<file path="src/rtl/muldiv_unit.sv">
// Iterative multiply/divide unit that owns the HI/LO registers (shift-add multiply, restoring divide).
// Optional: define MULDIV_EARLY_TERM_EN to let multiplies leave CALC once the remaining multiplier is zero.

module muldiv_unit #(
  parameter int DATA_SIZE = 32
) (
  input  logic                 clk,
  input  logic                 rst_n,
  input  logic                 start,
  input  logic [1:0]           op,
  input  logic [DATA_SIZE-1:0] a,
  input  logic [DATA_SIZE-1:0] b,
  input  logic                 mthi,
  input  logic                 mtlo,
  input  logic [DATA_SIZE-1:0] wdata,
  output logic                 busy,
  output logic                 done,
  output logic                 div_zero,
  output logic [DATA_SIZE-1:0] hi,
  output logic [DATA_SIZE-1:0] lo
);

  // state | meaning
  // IDLE  | waiting for start; MTHI/MTLO honoured
  // CALC  | one multiply or divide step per cycle
  // FIX   | sign correction, HI/LO written
  // DONE  | done pulse; MTHI/MTLO and a new start honoured

  localparam int N  = DATA_SIZE;
  localparam int CW = $clog2(DATA_SIZE);
  localparam logic [CW-1:0] CNT_LAST = CW'(DATA_SIZE - 1);

  localparam logic [1:0] S_IDLE = 2'd0;
  localparam logic [1:0] S_CALC = 2'd1;
  localparam logic [1:0] S_FIX  = 2'd2;
  localparam logic [1:0] S_DONE = 2'd3;

  logic [1:0]     state_q, state_d;
  logic [CW-1:0]  cnt_q, cnt_d;
  logic           last_q, last_d;
  logic           div_q, div_d;
  logic           neg_res_q, neg_res_d;
  logic           neg_rem_q, neg_rem_d;
  logic           dz_q, dz_d;
  logic [2*N-1:0] acc_q, acc_d;
  logic [2*N-1:0] mcand_q, mcand_d;
  logic [N-1:0]   mpl_q, mpl_d;
  logic [N-1:0]   hi_q, hi_d;
  logic [N-1:0]   lo_q, lo_d;

  logic           a_neg, b_neg;
  logic [N-1:0]   a_mag, b_mag;
  logic [2*N-1:0] mul_sum;
  logic [N-1:0]   mpl_rest;
  logic           mul_exit;
  logic [N:0]     rem_sh;
  logic           rem_ge;
  logic [N-1:0]   rem_new;
  logic [2*N-1:0] prod_fix;
  logic [N-1:0]   quo_fix, rem_fix;

  // Signed ops (op[0]==0) take magnitudes; most-negative maps to itself as an unsigned value.
  assign a_neg = ~op[0] & a[N-1];
  assign b_neg = ~op[0] & b[N-1];
  assign a_mag = a_neg ? (-a) : a;
  assign b_mag = b_neg ? (-b) : b;

  assign mul_sum  = acc_q + (mpl_q[0] ? mcand_q : {2*N{1'b0}});
  assign mpl_rest = mpl_q >> 1;

`ifdef MULDIV_EARLY_TERM_EN
  assign mul_exit = ~div_q & (mpl_rest == '0);
`else
  assign mul_exit = 1'b0;
`endif

  // Restoring divide: remainder in acc upper half, dividend/quotient in lower half.
  assign rem_sh  = {acc_q[2*N-1:N], acc_q[N-1]};
  assign rem_ge  = rem_sh >= {1'b0, mcand_q[N-1:0]};
  assign rem_new = rem_ge ? N'(rem_sh - {1'b0, mcand_q[N-1:0]}) : rem_sh[N-1:0];

  assign prod_fix = neg_res_q ? (-acc_q) : acc_q;
  assign quo_fix  = neg_res_q ? (-acc_q[N-1:0]) : acc_q[N-1:0];
  assign rem_fix  = neg_rem_q ? (-acc_q[2*N-1:N]) : acc_q[2*N-1:N];

  always_comb begin
    state_d   = state_q;
    cnt_d     = cnt_q;
    last_d    = last_q;
    div_d     = div_q;
    neg_res_d = neg_res_q;
    neg_rem_d = neg_rem_q;
    dz_d      = dz_q;
    acc_d     = acc_q;
    mcand_d   = mcand_q;
    mpl_d     = mpl_q;
    hi_d      = hi_q;
    lo_d      = lo_q;
    case (state_q)
      S_IDLE, S_DONE: begin
        if (state_q == S_DONE) state_d = S_IDLE;
        if (start) begin
          state_d   = S_CALC;
          div_d     = op[1];
          neg_res_d = a_neg ^ b_neg;
          neg_rem_d = a_neg;
          dz_d      = op[1] & (b == '0);
          cnt_d     = '0;
          last_d    = 1'b0;
          if (op[1]) begin
            acc_d   = {{N{1'b0}}, a_mag};
            mcand_d = {{N{1'b0}}, b_mag};
            mpl_d   = '0;
          end else begin
            acc_d   = '0;
            mcand_d = {{N{1'b0}}, a_mag};
            mpl_d   = b_mag;
          end
        end else begin
          if (mthi) hi_d = wdata;
          if (mtlo) lo_d = wdata;
        end
      end
      S_CALC: begin
        // Exit is taken from a registered flag so the step datapath and the state decode stay apart.
        if (last_q) begin
          state_d = S_FIX;
        end else begin
          cnt_d  = cnt_q + 1'b1;
          last_d = (cnt_q == CNT_LAST) | mul_exit;
          if (!div_q) begin
            acc_d   = mul_sum;
            mcand_d = mcand_q << 1;
            mpl_d   = mpl_rest;
          end else begin
            acc_d   = {rem_new, acc_q[N-2:0], rem_ge};
          end
        end
      end
      S_FIX: begin
        state_d = S_DONE;
        if (!div_q) begin
          hi_d = prod_fix[2*N-1:N];
          lo_d = prod_fix[N-1:0];
        end else if (!dz_q) begin
          hi_d = rem_fix;
          lo_d = quo_fix;
        end
      end
      default: state_d = S_IDLE;
    endcase
  end

  always_ff @(posedge clk or negedge rst_n) begin
    if (!rst_n) begin
      state_q   <= S_IDLE;
      cnt_q     <= '0;
      last_q    <= 1'b0;
      div_q     <= 1'b0;
      neg_res_q <= 1'b0;
      neg_rem_q <= 1'b0;
      dz_q      <= 1'b0;
      acc_q     <= '0;
      mcand_q   <= '0;
      mpl_q     <= '0;
      hi_q      <= '0;
      lo_q      <= '0;
    end else begin
      state_q   <= state_d;
      cnt_q     <= cnt_d;
      last_q    <= last_d;
      div_q     <= div_d;
      neg_res_q <= neg_res_d;
      neg_rem_q <= neg_rem_d;
      dz_q      <= dz_d;
      acc_q     <= acc_d;
      mcand_q   <= mcand_d;
      mpl_q     <= mpl_d;
      hi_q      <= hi_d;
      lo_q      <= lo_d;
    end
  end

  assign busy     = (state_q == S_CALC) | (state_q == S_FIX);
  assign done     = (state_q == S_DONE);
  assign div_zero = (state_q == S_DONE) & dz_q;
  assign hi       = hi_q;
  assign lo       = lo_q;

endmodule

</file>
<file path="config.mk">
export PLATFORM = ihp-sg13g2
export DESIGN_NAME = muldiv_unit
export DESIGN_NICKNAME = d
export VERILOG_FILES = /design/src/rtl/muldiv_unit.sv
export SDC_FILE = /design/constraint.sdc
export NUM_CORES = 1
export LEC_CHECK = 0
export ABC_CLOCK_PERIOD_IN_PS = 5300
export BUFFER_PORTS_ARGS = -buffer_cell sg13g2_buf_1
export CAP_MARGIN = 40
export CORE_ASPECT_RATIO = 2
export CORE_MARGIN = 20
export CORE_UTILIZATION = 51
export DETAILED_ROUTE_END_ITERATION = 16
export PLACE_DENSITY = 0.77
export SYNTH_ARGS = -nofsm -noshare
export SYNTH_HDL_FRONTEND = slang
export SYNTH_SLANG_ARGS = --single-unit
</file>
<file path="constraint.sdc">
create_clock -name clk -period 5.3 [get_ports clk]
set_input_delay 1.06 -clock clk [delete_from_list [all_inputs] [get_ports clk]]
set_output_delay 1.06 -clock clk [all_outputs]
set_load 0.01 [all_outputs]
</file>
### Word level (Yosys, flattened, before mapping)

Cells that the tools add are included.

* output and inout port bits: 67
* input port bits: 103
* register bits: 236

* order comparisons: 1
* multiplexer cells: 42
* reduce and logical (&&, ||, !) cells: 12
* bitwise operators: 7
* add/subtract/negate cells: 8
* equality and inequality tests: 13

Operators by type and width (count)
* two-way mux 32 bit: 19
* two-way mux 64 bit: 8
* case mux 64 bit (2 select lines): 2
* case mux 32 bit (2 select lines): 3
* negation 32 bit: 4
* adder 64 bit: 1
* negation 64 bit: 1
* >= comparator 33 x 32 -> 1 bit: 1
* zero test 32 bit: 1
* subtractor 32 bit: 1
* != test 2 bit (second input constant): 7
* AND reduction 4 bit: 3
* two-way mux 5 bit: 2
* case mux 5 bit (2 select lines): 1
* two-way mux 2 bit: 3
* != test 3 bit (second input constant): 2
* case mux 2 bit (3 select lines): 1
* AND reduction 2 bit: 3
* adder 5 x 1 -> 5 bit (second input constant): 1
* == test 5 bit (second input constant): 1
* bitwise AND 1 bit: 4
* == test 2 bit (second input constant): 2
* nonzero test 2 bit: 2
* AND reduction 3 bit: 1
* 8 further kinds: 9

### Logic depth before layout (Yosys ltp)

Gate-level depths: netlist of run 1.

* depth in word-level cells: 6
* gate-level depth with buffers: 20
* depth with buffers taken out: 14

### Worst setup path after synthesis of run 1

Ideal clock, no wire load.

* path kind: input to register
* from: input port b[0]
* to: register mcand_q[29]
* path slack: 2242 ps
* arrival: 2932 ps
* path buffers: 4
* data required time: 5174 ps
* stages on the path: 18
* cell sequence: buf_2 > or4_1 > buf_2 > nor4_2 > nand2b_2 > or4_1 > buf_1 > nor3_2 > nand2b_2 > nor3_2 > nand3b_1 > nor2_1 > buf_2 > nand3b_1 > nand2_1 > xor2_1 > a21o_1 > o21ai_1

* longest elaborated chain between the ends: 5

RTL lines
* start, declared: RTL line 12 `input logic [DATA_SIZE-1:0] b,`
* negation 32 bit: RTL line 66 `assign b_mag = b_neg ? (-b) : b;`
* two-way mux 32 bit: RTL line 66
* two-way mux 32 bit: RTL line 110 `if (op[1]) begin`
* two-way mux 64 bit: RTL line 102 `if (start) begin`
* case mux 64 bit (2 select lines): RTL line 99 `case (state_q)`
* end signal, assigned: RTL line 177 `mcand_q <= mcand_d;`
* end, declared: RTL line 46 `logic [2*N-1:0] mcand_q, mcand_d;`

No other way between the ends. The select of a mux whose other input is x is not followed.
A chain may end at the register's enable or synchronous reset.

### Final worst setup path of run 1

* from: register acc_q[3]
* to: register hi_q[29], in the netlist hi[29]

* longest elaborated chain between the ends: 4

RTL lines
* start, declared: RTL line 45 `logic [2*N-1:0] acc_q, acc_d;`
* start signal, assigned: RTL line 163 `acc_q <= '0;`
* start signal, assigned: RTL line 176 `acc_q <= acc_d;`
* negation 64 bit: RTL line 82 `assign prod_fix = neg_res_q ? (-acc_q) : acc_q;`
* two-way mux 64 bit: RTL line 82
* two-way mux 32 bit: RTL line 142 `if (!div_q) begin`
* case mux 32 bit (2 select lines): RTL line 99
* end signal, assigned: RTL line 179 `hi_q <= hi_d;`
* end, declared: RTL line 48 `logic [N-1:0] hi_q, hi_d;`

No other way between the ends.

==> metrics.md, run 1 <==
| Metric | Value |
|---|---|
| Clock tree sinks | approximately 240 |
| Initial antenna violation count | 0 |
| Hold Startpoint | lo[30] |
| Post-synthesis net count | about 3400 |
| Nets@finish | approximately 3600 |
| Root Buffer | buf_16 |
| Most common cell after layout, fill and taps aside | buf_1 |
| H-tree lvl count | 3 |
| Static Leak | between 2000 and 2500 nW |
| Area grow syn2layout | 6.04% |
| Reg2reg start | acc_q[3] |
| Synthesized flop and latch total | between 200 and 250 |
| Sw Pwr | 0.00496 W |
| Dpl ws | between 1.5 and 2 ns |
| Initial core utilization | between 50% and 60% |
| Sequential power share | about a third |
| Util after Layout | 54.7% |
| Layout cell share with drive strength beyond 1 | about 1.8% |
| CP max FO | 8 |
| Clock transition at path regs | ~0.03 ns |
| Floorplan Core Area | just under 80000 um2 |
| Period minus WS final | 3.45 ns |
| Hold Worst Slack | about 0.28 ns |
| PortBufs | around 170 |
| Max-fanout violation count | 0 |
| Io pins | 170 |
| Remaining DRCs | 0 |
| TNS Setup | 0 ns |
| Diode count | 0 |
| First-pass GRT wire length | approximately 150 mm |
| Post-CTS Hold Buffers | 0 |
| Largest net degree at the start of global routing | 9 |
| Sequential element share of the synthesized area | 28.2% |
| Yosys warns | 1 |
| Maximum vdd drop | roughly 8.1 mV |
| DR pass1 iterations | 5 |
| Dpl hpwl | about 83 mm |
| Final period util | between 60% and 70% |
| Pint | ~0.0069 W |
| Rel. slew slack | between 70% and 80% |
| PD cells | ~270 nW/um2 |
| Switching share of power | approximately two fifths |
| Die width | between 200 and 250 um |
| Die Ht | ~440 um |
| Crit path required time | approximately 5.4 ns |
| N_taps | 0 |
| Total CTS buffers | 39 |
| Mapped Area | approximately 41000 um2 |
| Status | finished, final reports clean |
| Avg WL per Cell | 29.1 um |
| Worst-Margin Slew | 0.541 ns |
| Avg Synthesized Cell Area | ~12 um2 |
| Rows | 105 |
| Unrepaired setup endpoints after global routing | no |
| Crit path arrival time | ~3.6 ns |
| Vias | around 24000 |
| Grt ovf | 0 |
| Comb power frac | about 53% |
| All-Layer GR Usage | 12.3% |
| Vias in the first global route | ~22000 |
| Slew Limit Fails | 0 |
| CP Launch Point | acc_q[3] |
| Layout fillers | 4850 |
| Drt total wl | ~100 mm |
| Clock power frac | about 14% |
| Resize count post-CTS | 0 |
| Multi-input gate area | 25400 um2 |
| GP Congestion | 0.568 |
| Synth cell types | 35 |
| Worst-skew pair later-pin latency | between 0.2 and 0.3 ns |
| Via-to-Cell Ratio | between 6 and 7 |
| Max Clock Skew | 0.0120 ns |
| Final hold vios | 0 |
| Max-cap violations | 0 |
| Final setup fails | 0 |
| Critical path class | flop to flop |
| CP startpoint kind | flop |
| Setup bufs post-CTS | 0 |
| Most frequent cells in the layout | buf_1, o21ai_1, nand2_1 |
| Clock Tree Buf Depth | 3 |
| DRT iter0 DRCs | between 1500 and 2000 |
| Hold Crit Class | flop to flop |
| Die ar. | approximately 110000 um2 |
| Seq. cell area | approximately 12000 um2 |
| Final WS setup | 1.85 ns |
| Synth Instances | ~3300 |
| Worst setup EP type | flop |
| Peak Freq | around 290 MHz |
| CTS tree | built |
| ANT nets after route | 0 |
==> kinds of logic after synthesis <==
kind of cell	Yosys count	synth area share [%]
AOI/OAI and AO/OA	979	23.5
muxes	64	2.83
xor gates and xnor gates	302	10.7
DFF	236	28.2
and+or+nand+nor	1197	24.8
buffers and inverters	531	9.90
==> final timing paths <==
check	end	slack, ns	cells past startpoint
min	lo[30]	0.28	2
max	hi[29]	1.85	16
min reg2reg	lo[30]	0.28	2
max reg2reg	hi[29]	1.85	16
max in group asynchronous	acc_q[48]	2.97	6
min in group asynchronous	acc_q[10]	1.28	2
==> power groups by stage <==
stage          registers (W)  clock network, W  logic, W
4_1_cts              0.00387           0.00172   0.00619
2_1_floorplan        0.00362                 0   0.00486
6_report             0.00387           0.00171   0.00626
3_3_place_gp         0.00387                 0   0.00608
3_5_place_dp         0.00388                 0   0.00615
5_1_grt              0.00394           0.00178   0.00688
==> worst max-delay path: stages, from the launching register on <==
cell and delay (ns):
dfrbpq_1 0.23, or4_1 0.29, or4_1 0.26, nor4_2 0.20, nand3b_1 0.30, or4_1 0.32
or4_1 0.22, o21ai_1 0.29, buf_1 0.26, and2_1 0.22, buf_1 0.19, nand3_1 0.12
o21ai_1 0.14, xnor2_1 0.11, nand2_1 0.07, o21ai_1 0.05, o21ai_1 0.06
==> metrics by stage <==
step,cell area [um2],power [W],instances
3_3_place_gp,41600,0.00996,3449
4_1_cts,43400,0.0118,3491
2_1_floorplan,41000,0.00847,3309
3_5_place_dp,41600,0.0100,3449
6_report,43400,0.0118,3491
5_1_grt,43400,0.0126,3491
==> Yosys cell counts <==
cell | n | area (um2)
o21ai_1 | 496 | 4500
nand2b_2 | 2 | 29.0
nor4_2 | 5 | 109
buf_8 | 4 | 94.3
nand4_1 | 32 | 348
and3_1 | 27 | 343
buf_2 | 76 | 689
a22oi_1 | 123 | 1330
inv_1 | 117 | 637
nand3_1 | 131 | 1190
nor4_1 | 13 | 142
dfrbpq_1 | 236 | 11600
buf_1 | 305 | 2210
xnor2_1 | 198 | 2870
or4_1 | 11 | 160
nor2_1 | 276 | 2000
nor2b_1 | 99 | 898
or2_1 | 55 | 499
nor3_2 | 4 | 65.3
buf_4 | 24 | 348
a21o_1 | 54 | 686
nand2b_1 | 50 | 454
nand2_1 | 356 | 2580
mux2_1 | 64 | 1160
xor2_1 | 104 | 1510
a21oi_1 | 243 | 2200
and4_1 | 3 | 43.5
a21oi_2 | 4 | 58.1
and2_1 | 50 | 454
buf_16 | 1 | 45.4
a221oi_1 | 59 | 856
nor3_1 | 57 | 517
or3_1 | 6 | 76.2
inv_2 | 4 | 29.0
nand3b_1 | 20 | 254
==> registers in the layout (all words and copies together), names as in the netlist <==
name and count:
neg_rem_q 1, mpl_q 32, div_q 1, last_q 1, dz_q 1, mcand_q 64, neg_res_q 1, state_q 2
acc_q 64, lo 32, cnt_q 5, hi 32
==> metal layers <==
layer	wire length [um]	track usage, %	vias to the layer above
Metal1	-	-	11800
Metal2	50200	33.0	10900
Metal3	40100	16.7	1321
Metal4	11100	1.19	13
Metal5	62	0	-
==> final cells by class <==
cell class,instances,share of cell area (%)
repair buffers,550,9.19
flip-flops and latches,236,26.6
multi-input cells,2542,58.4
clock inverters,1,0.0251
inverters,121,1.53
clock buffers,41,4.28
Power figures use the tool's default switching activity.
==> run 2: changes to the inputs <==
- ABC_CLOCK_PERIOD_IN_PS: 5300 -> 3000
- PLACE_DENSITY: 0.77 -> 0.8
- clock period: 5.3 -> 3 ns (I/O delays scaled with it)
==> run 2 against run 1 <==
- maximum frequency up 24%
- final cell count up 2.4%
- sequential share of layout area down 0.44 points
- register-to-register slack worse by 1.6 ns
- critical endpoint is now acc_q[59]
- routed wire length up 0.40%
- design area up 1.7%
- global-route usage up 0.094 points
- sequential power up 80%
==> metrics.md, run 2 (synthesized netlist as in run 1, its figures left out) <==
| Metric | Value |
|---|---|
| Dpl ws | about 0.11 ns |
| Post-CTS Hold Buffers | 0 |
| R2r setup slk | ~0.21 ns |
| Clock transition at path regs | approximately 0.030 ns |
| Crit path arrival time | around 2.9 ns |
| Dpl hpwl | approximately 84 mm |
| CTS tree | built |
| Grt ovf | 0 |
| R2R depth | 17 |
| TNS Setup | 0 ns |
| Initial antenna violation count | 0 |
| PD cells | 479 nW/um2 |
| Peak Freq | 359 MHz |
| Initial core utilization | 51.6% |
| Static Leak | about 2400 nW |
| Sequential power share | 32.9% |
| Hold Crit Class | flop to flop |
| Final hold vios | 0 |
| Avg WL per Cell | around 28 um |
| Status | finished, final reports clean |
| Period minus WS final | 2.79 ns |
| Io pins | 170 |
| Most frequent cells in the layout | buf_1, o21ai_1, nand2_1 |
| Area grow syn2layout | 7.81% |
| Biggest regs | acc_q x64, mcand_q x64 |
| Reg2reg start | mpl_q[0] |
| Most common cell after layout, fill and taps aside | buf_1 |
| Final setup fails | 0 |
| Nets@finish | between 3000 and 4000 |
| Worst-skew pair later-pin latency | about 0.27 ns |
| Clock Tree Buf Depth | 3 |
| CP startpoint kind | flop |
| Die ar. | about 110000 um2 |
| All-Layer GR Usage | roughly 12% |
| Die width | about 240 um |
| First-pass GRT wire length | 154 mm |
| WHS Path Cells | 2 |
| Diode count | 0 |
| Clock tree sinks | 236 |
| N_taps | 0 |
| Hold-critical path endpoint | hi[25] |
| Final WS setup | ~0.21 ns |
| Critical path class | flop to flop |
| ANT nets after route | 0 |
| Layout fillers | ~4800 |
| Worst-Margin Slew | approximately 0.66 ns |
| Drt total wl | a little over 100 mm |
| DRT iter0 DRCs | approximately 2200 |
| Floorplan Core Area | between 70000 and 80000 um2 |
| Rel. slew slack | between 70% and 80% |
| Max-cap violations | 0 |
| PortBufs | between 150 and 200 |
| Unrepaired setup endpoints after global routing | yes |
| Vias | ~24000 |
| Max Clock Skew | 0.0105 ns |
| Switching share of power | 41.6% |
| Reg2Reg Capture Point | acc_q[59] |
| Vias in the first global route | between 20000 and 25000 |
| Max-fanout violation count | 0 |
| Crit path required time | 3.14 ns |
| Root Buffer | buf_16 |
| DR pass1 iterations | 5 |
| Via-to-Cell Ratio | roughly 6.8 |
| GP Congestion | around 0.55 |
| Hold Startpoint | hi[25] |
| Total CTS buffers | 39 |
| Rows | between 100 and 150 |
| Maximum vdd drop | 25.9 mV |
| Final period util | ~93% |
| Layout cell share with drive strength beyond 1 | under 10% |
| Largest net degree at the start of global routing | 9 |
| Remaining DRCs | 0 |
| Slew Limit Fails | 0 |
| Comb power frac | 52.9% |
| Sw Pwr | around 0.009 W |
| Clock power frac | 14.2% |
| H-tree lvl count | 3 |
| Die Ht | around 440 um |
| Worst setup EP type | flop |
| CP max FO | 8 |
| Pint | 0.0123 W |
-- run 2: cell count changes in the layout (fill, tap and decap cells not counted), sizes merged --
cell  delta
buf     +84
-- run 2: cell type report --
type / instances / area (um2) / area share, %
clock buffer: 41 / 1860 / 4.21
clock inverter: 1 / 10.9 / 0.0246
inverter: 121 / 666 / 1.51
multi-input combinational: 2542 / 25400 / 57.4
sequential: 236 / 11600 / 26.2
timing repair buffer: 634 / 4720 / 10.7
-- run 2: critical path: stages (launching register included) --
cell,delay (ns)
dfrbpq_1,0.28
inv_1,0.11
buf_1,0.21
o21ai_1,0.23
nand3_1,0.18
buf_1,0.13
buf_1,0.08
nand3b_1,0.13
a221oi_1,0.15
buf_2,0.16
o21ai_1,0.07
buf_4,0.10
and2_1,0.11
a21oi_2,0.16
a21oi_2,0.10
xnor2_1,0.14
a221oi_1,0.20
o21ai_1,0.10
-- run 2: per-layer routing --
layer	routed length, um	track usage (%)	vias up	part of all wire (%)
Metal5	61	0	-	0.060
Metal4	11900	1.20	14	12
Metal3	39500	16.6	1505	39
Metal2	50300	33.5	10900	49
Metal1	-	-	11900	-
-- run 2: repair_timing --
item | 4_1_cts | 5_1_grt
setup endpoints to repair | 0 | 4
setup buffers | 0 | 4
gates resized for setup | 0 | 0
hold endpoints to repair | 0 | 0
-- run 2: power by group through the flow --
stage,Clock [W],Sequential (W),Combinational (W)
4_1_cts,0.00302,0.00694,0.0111
6_report,0.00300,0.00696,0.0112
5_1_grt,0.00314,0.00709,0.0123
2_1_floorplan,0,0.00639,0.00858
3_5_place_dp,0,0.00697,0.0110
3_3_place_gp,0,0.00694,0.0109
-- run 2: worst max path at each step --
stage	startpoint	end	slack, ns	cells after the start
2_1_floorplan	b[0]	mcand_q[29]	0.40	18
3_3_place_gp	a[0]	mcand_q[21]	0.1	14
3_5_place_dp	a[1]	mcand_q[21]	0.11	14
4_1_cts	acc_q[2]	hi[16]	0.21	13
5_1_grt	acc_q[2]	hi[6]	-0.02	12
6_report	mpl_q[0]	acc_q[59]	0.21	17
-- run 2: through the flow --
| stage | cells | hold slack (ns) | power, W | instance area, um2 | utilization [%] |
|---|---|---|---|---|---|
| final | 3575 | 0.276 | 0.0212 | 44200 | 55.6 |
| after CTS | 3571 | 0.281 | 0.0211 | 44100 | 55.6 |
| after global placement | 3529 | 0.269 | 0.0178 | 42300 | 53.2 |
| after floorplan | 3309 | 0.273 | 0.0150 | 41000 | - |
| after global routing | 3575 | 0.292 | 0.0226 | 44200 | 55.6 |
| after detailed placement | 3529 | 0.274 | 0.0180 | 42300 | 53.2 |
==> run 3: changes to the inputs <==
- ABC_CLOCK_PERIOD_IN_PS: 3000 -> 3600
- CELL_PAD_IN_SITES_DETAIL_PLACEMENT: not set -> 0
- CELL_PAD_IN_SITES_GLOBAL_PLACEMENT: not set -> 2
- CORE_UTILIZATION: 51 -> 42
- HOLD_SLACK_MARGIN: not set -> 0.15
- PLACE_DENSITY: 0.8 -> 0.95
- clock period: 3 -> 3.6 ns (I/O delays scaled with it)
==> run 3 against run 2 <==
- clock power is 15% lower
- combinational power shrank 14%
- power fell by 15%
==> metrics.md, run 3 (synthesized netlist as in run 1, its figures left out) <==
| Metric | Value |
|---|---|
| Final hold vios | 0 |
| Sw Pwr | 0.00766 W |
| All-Layer GR Usage | between 10% and 20% |
| Die ar. | ~130000 um2 |
| Vias in the first global route | between 20000 and 25000 |
| CP startpoint kind | flop |
| Final period util | 86.6% |
| Rel. slew slack | between 60 and 70% |
| R2R depth | 13 |
| Clock power frac | between 10% and 20% |
| Sequential power share | 32.1% |
| Max-fanout violation count | 0 |
| Diode count | 0 |
| Remaining DRCs | 0 |
| Post-CTS Hold Buffers | 0 |
| N_taps | 0 |
| Unrepaired setup endpoints after global routing | no |
| Largest net degree at the start of global routing | 9 |
| Grt ovf | 0 |
| DRT iter0 DRCs | 1959 |
| Floorplan Core Area | around 97000 um2 |
| Final setup fails | 0 |
| TNS Setup | 0 ns |
| Period minus WS final | between 3 and 4 ns |
| Root Buffer | buf_16 |
| GP Congestion | 0.529 |
| Metal3 Wirelength | between 40 and 50 mm |
| Crit path required time | roughly 3.8 ns |
| Total CTS buffers | 39 |
| Drt total wl | 114 mm |
| Switching share of power | between 40% and 50% |
| PortBufs | ~170 |
| Worst-skew pair later-pin latency | around 0.28 ns |
| Initial antenna violation count | 1 |
| Status | finished, final reports clean |
| Slew Limit Fails | 0 |
| PD cells | slightly above 400 nW/um2 |
| Comb power frac | 53.8% |
| Most used cell, CP | or4_1 |
| DR pass1 iterations | 5 |
| Area grow syn2layout | 6.78% |
| Static Leak | between 3000 and 4000 nW |
| Biggest regs | acc_q x64, mcand_q x64 |
| Most frequent cells in the layout | buf_1, o21ai_1, nand2_1 |
| Dpl hpwl | 95.9 mm |
| Reg2reg start | acc_q[1] |
| Top delay family on crit path | simple AND/OR/NAND/NOR gates |
| H-tree lvl count | 3 |
| Crit path arrival time | between 3 and 4 ns |
| Max-cap violations | 0 |
| Worst setup EP type | flop |
| Max Clock Skew | 0.0131 ns |
| Clock tree sinks | about 240 |
| Initial core utilization | approximately 42% |
| Avg WL per Cell | between 30 and 40 um |
| CP max FO | 7 |
| Resize count post-CTS | 0 |
| Worst-Margin Slew | approximately 0.77 ns |
| Nets@finish | around 3600 |
| Io pins | 170 |
| Hold Crit Class | flop to flop |
| ANT nets after route | 0 |
| Placed Cells | around 3500 |
| Pint | between 0.01 and 0.015 W |
| CP bufs+invs | 0 |
| Die width | ~260 um |
| Critical-path top delay cell | nor2b_1 |
| Metal4 wire len | roughly 13 mm |
| Maximum vdd drop | around 11 mV |
| Reg2Reg Capture Point | hi[12] |
| Util after Layout | a little under half |
| Hold Startpoint | lo[7] |
| Placed Area | 41900 um2 |
| Clock Tree Buf Depth | 3 |
| Via-to-Cell Ratio | ~7.1 |
| Max incr delay on CP | about 0.39 ns |
| Finished Layout Cells | 3519 |
| Metal2 Wirelength | roughly 60 mm |
| Post-route cell area | between 40000 and 50000 um2 |
| Vias | between 20000 and 25000 |
| Hold-critical path endpoint | lo[7] |
| Die Ht | 482 um |
| First-pass GRT wire length | 169 mm |
| Rows | around 120 |
| CTS tree | built |
| Critical path class | flop to flop |
| Setup bufs post-CTS | 0 |
| Layout cell share with drive strength beyond 1 | 2.44% |
| Peak Freq | ~320 MHz |
| Clock transition at path regs | around 0.020 ns |
| WHS Path Cells | 2 |
| CP cell instances | or4_1 > or4_1 > nor4_2 > nand3b_1 > or4_1 > or4_1 > o21ai_1 > nor2b_1 > a21oi_1 > xnor2_1 > nand2_1 > o21ai_1 > o21ai_1 |
| R2r setup slk | between 0.4 and 0.5 ns |
| Most common cell after layout, fill and taps aside | buf_1 |
==> run 3: cell types whose count changed in the layout (fill, tap and decap cells not counted) <==
cell	previous run	this run
buf_1	597	553
buf_8	1	2
buf_2	29	18
buf_4	7	5
==> run 3: how the worst max path moves through the flow <==
stage | from | to | cells past startpoint
2_1_floorplan | b[0] | mcand_q[29] | 18
3_3_place_gp | a[0] | mcand_q[25] | 14
3_5_place_dp | a[0] | mcand_q[30] | 14
4_1_cts | acc_q[3] | hi[12] | 13
5_1_grt | acc_q[1] | hi[12] | 13
6_report | acc_q[1] | hi[12] | 13
==> run 3: layout make-up <==
| cell class | instances | area (um2) |
|---|---|---|
| clock buffers | 41 | 1860 |
| flip-flops and latches | 236 | 11600 |
| fillers | 6095 | 52900 |
| inverters | 121 | 666 |
| clock inverters | 1 | 10.9 |
| repair buffers | 578 | 4300 |
| multi-input cells | 2542 | 25400 |
==> run 3: power groups by stage <==
stage / clock network (W) / registers (W) / logic [W]
after CTS: 0.00256 / 0.00574 / 0.00957
after floorplan: 0 / 0.00532 / 0.00715
after global placement: 0 / 0.00573 / 0.00938
after detailed placement: 0 / 0.00577 / 0.00952
final: 0.00254 / 0.00573 / 0.00961
after global routing: 0.00265 / 0.00585 / 0.0106
==> run 3: stage by stage <==
step / hold slack, ns / worst slack, ns / power, W
2_1_floorplan: 0.273 / 0.882 / 0.0125
3_3_place_gp: 0.274 / 0.390 / 0.0151
3_5_place_dp: 0.276 / 0.358 / 0.0153
4_1_cts: 0.282 / 0.475 / 0.0179
5_1_grt: 0.299 / 0.232 / 0.0191
6_report: 0.281 / 0.481 / 0.0179
==> run 3: worst reg2reg max path: cells and delay by family, from the launching register on <==
family          cells  stage delay [ns]
flops               1             0.22
compound gates      4             0.54
simple gates        8             2.05
xor+xnor            1             0.19
==> run 3: per-layer routing <==
| metal | vias up | track usage (%) | share of wire, % |
|---|---|---|---|
| Metal1 | 11800 | - | - |
| Metal3 | 1442 | 14.9 | 37 |
| Metal4 | 17 | 1.66 | 11 |
| Metal5 | - | 0 | 0.051 |
| Metal2 | 11600 | 32.4 | 52 |
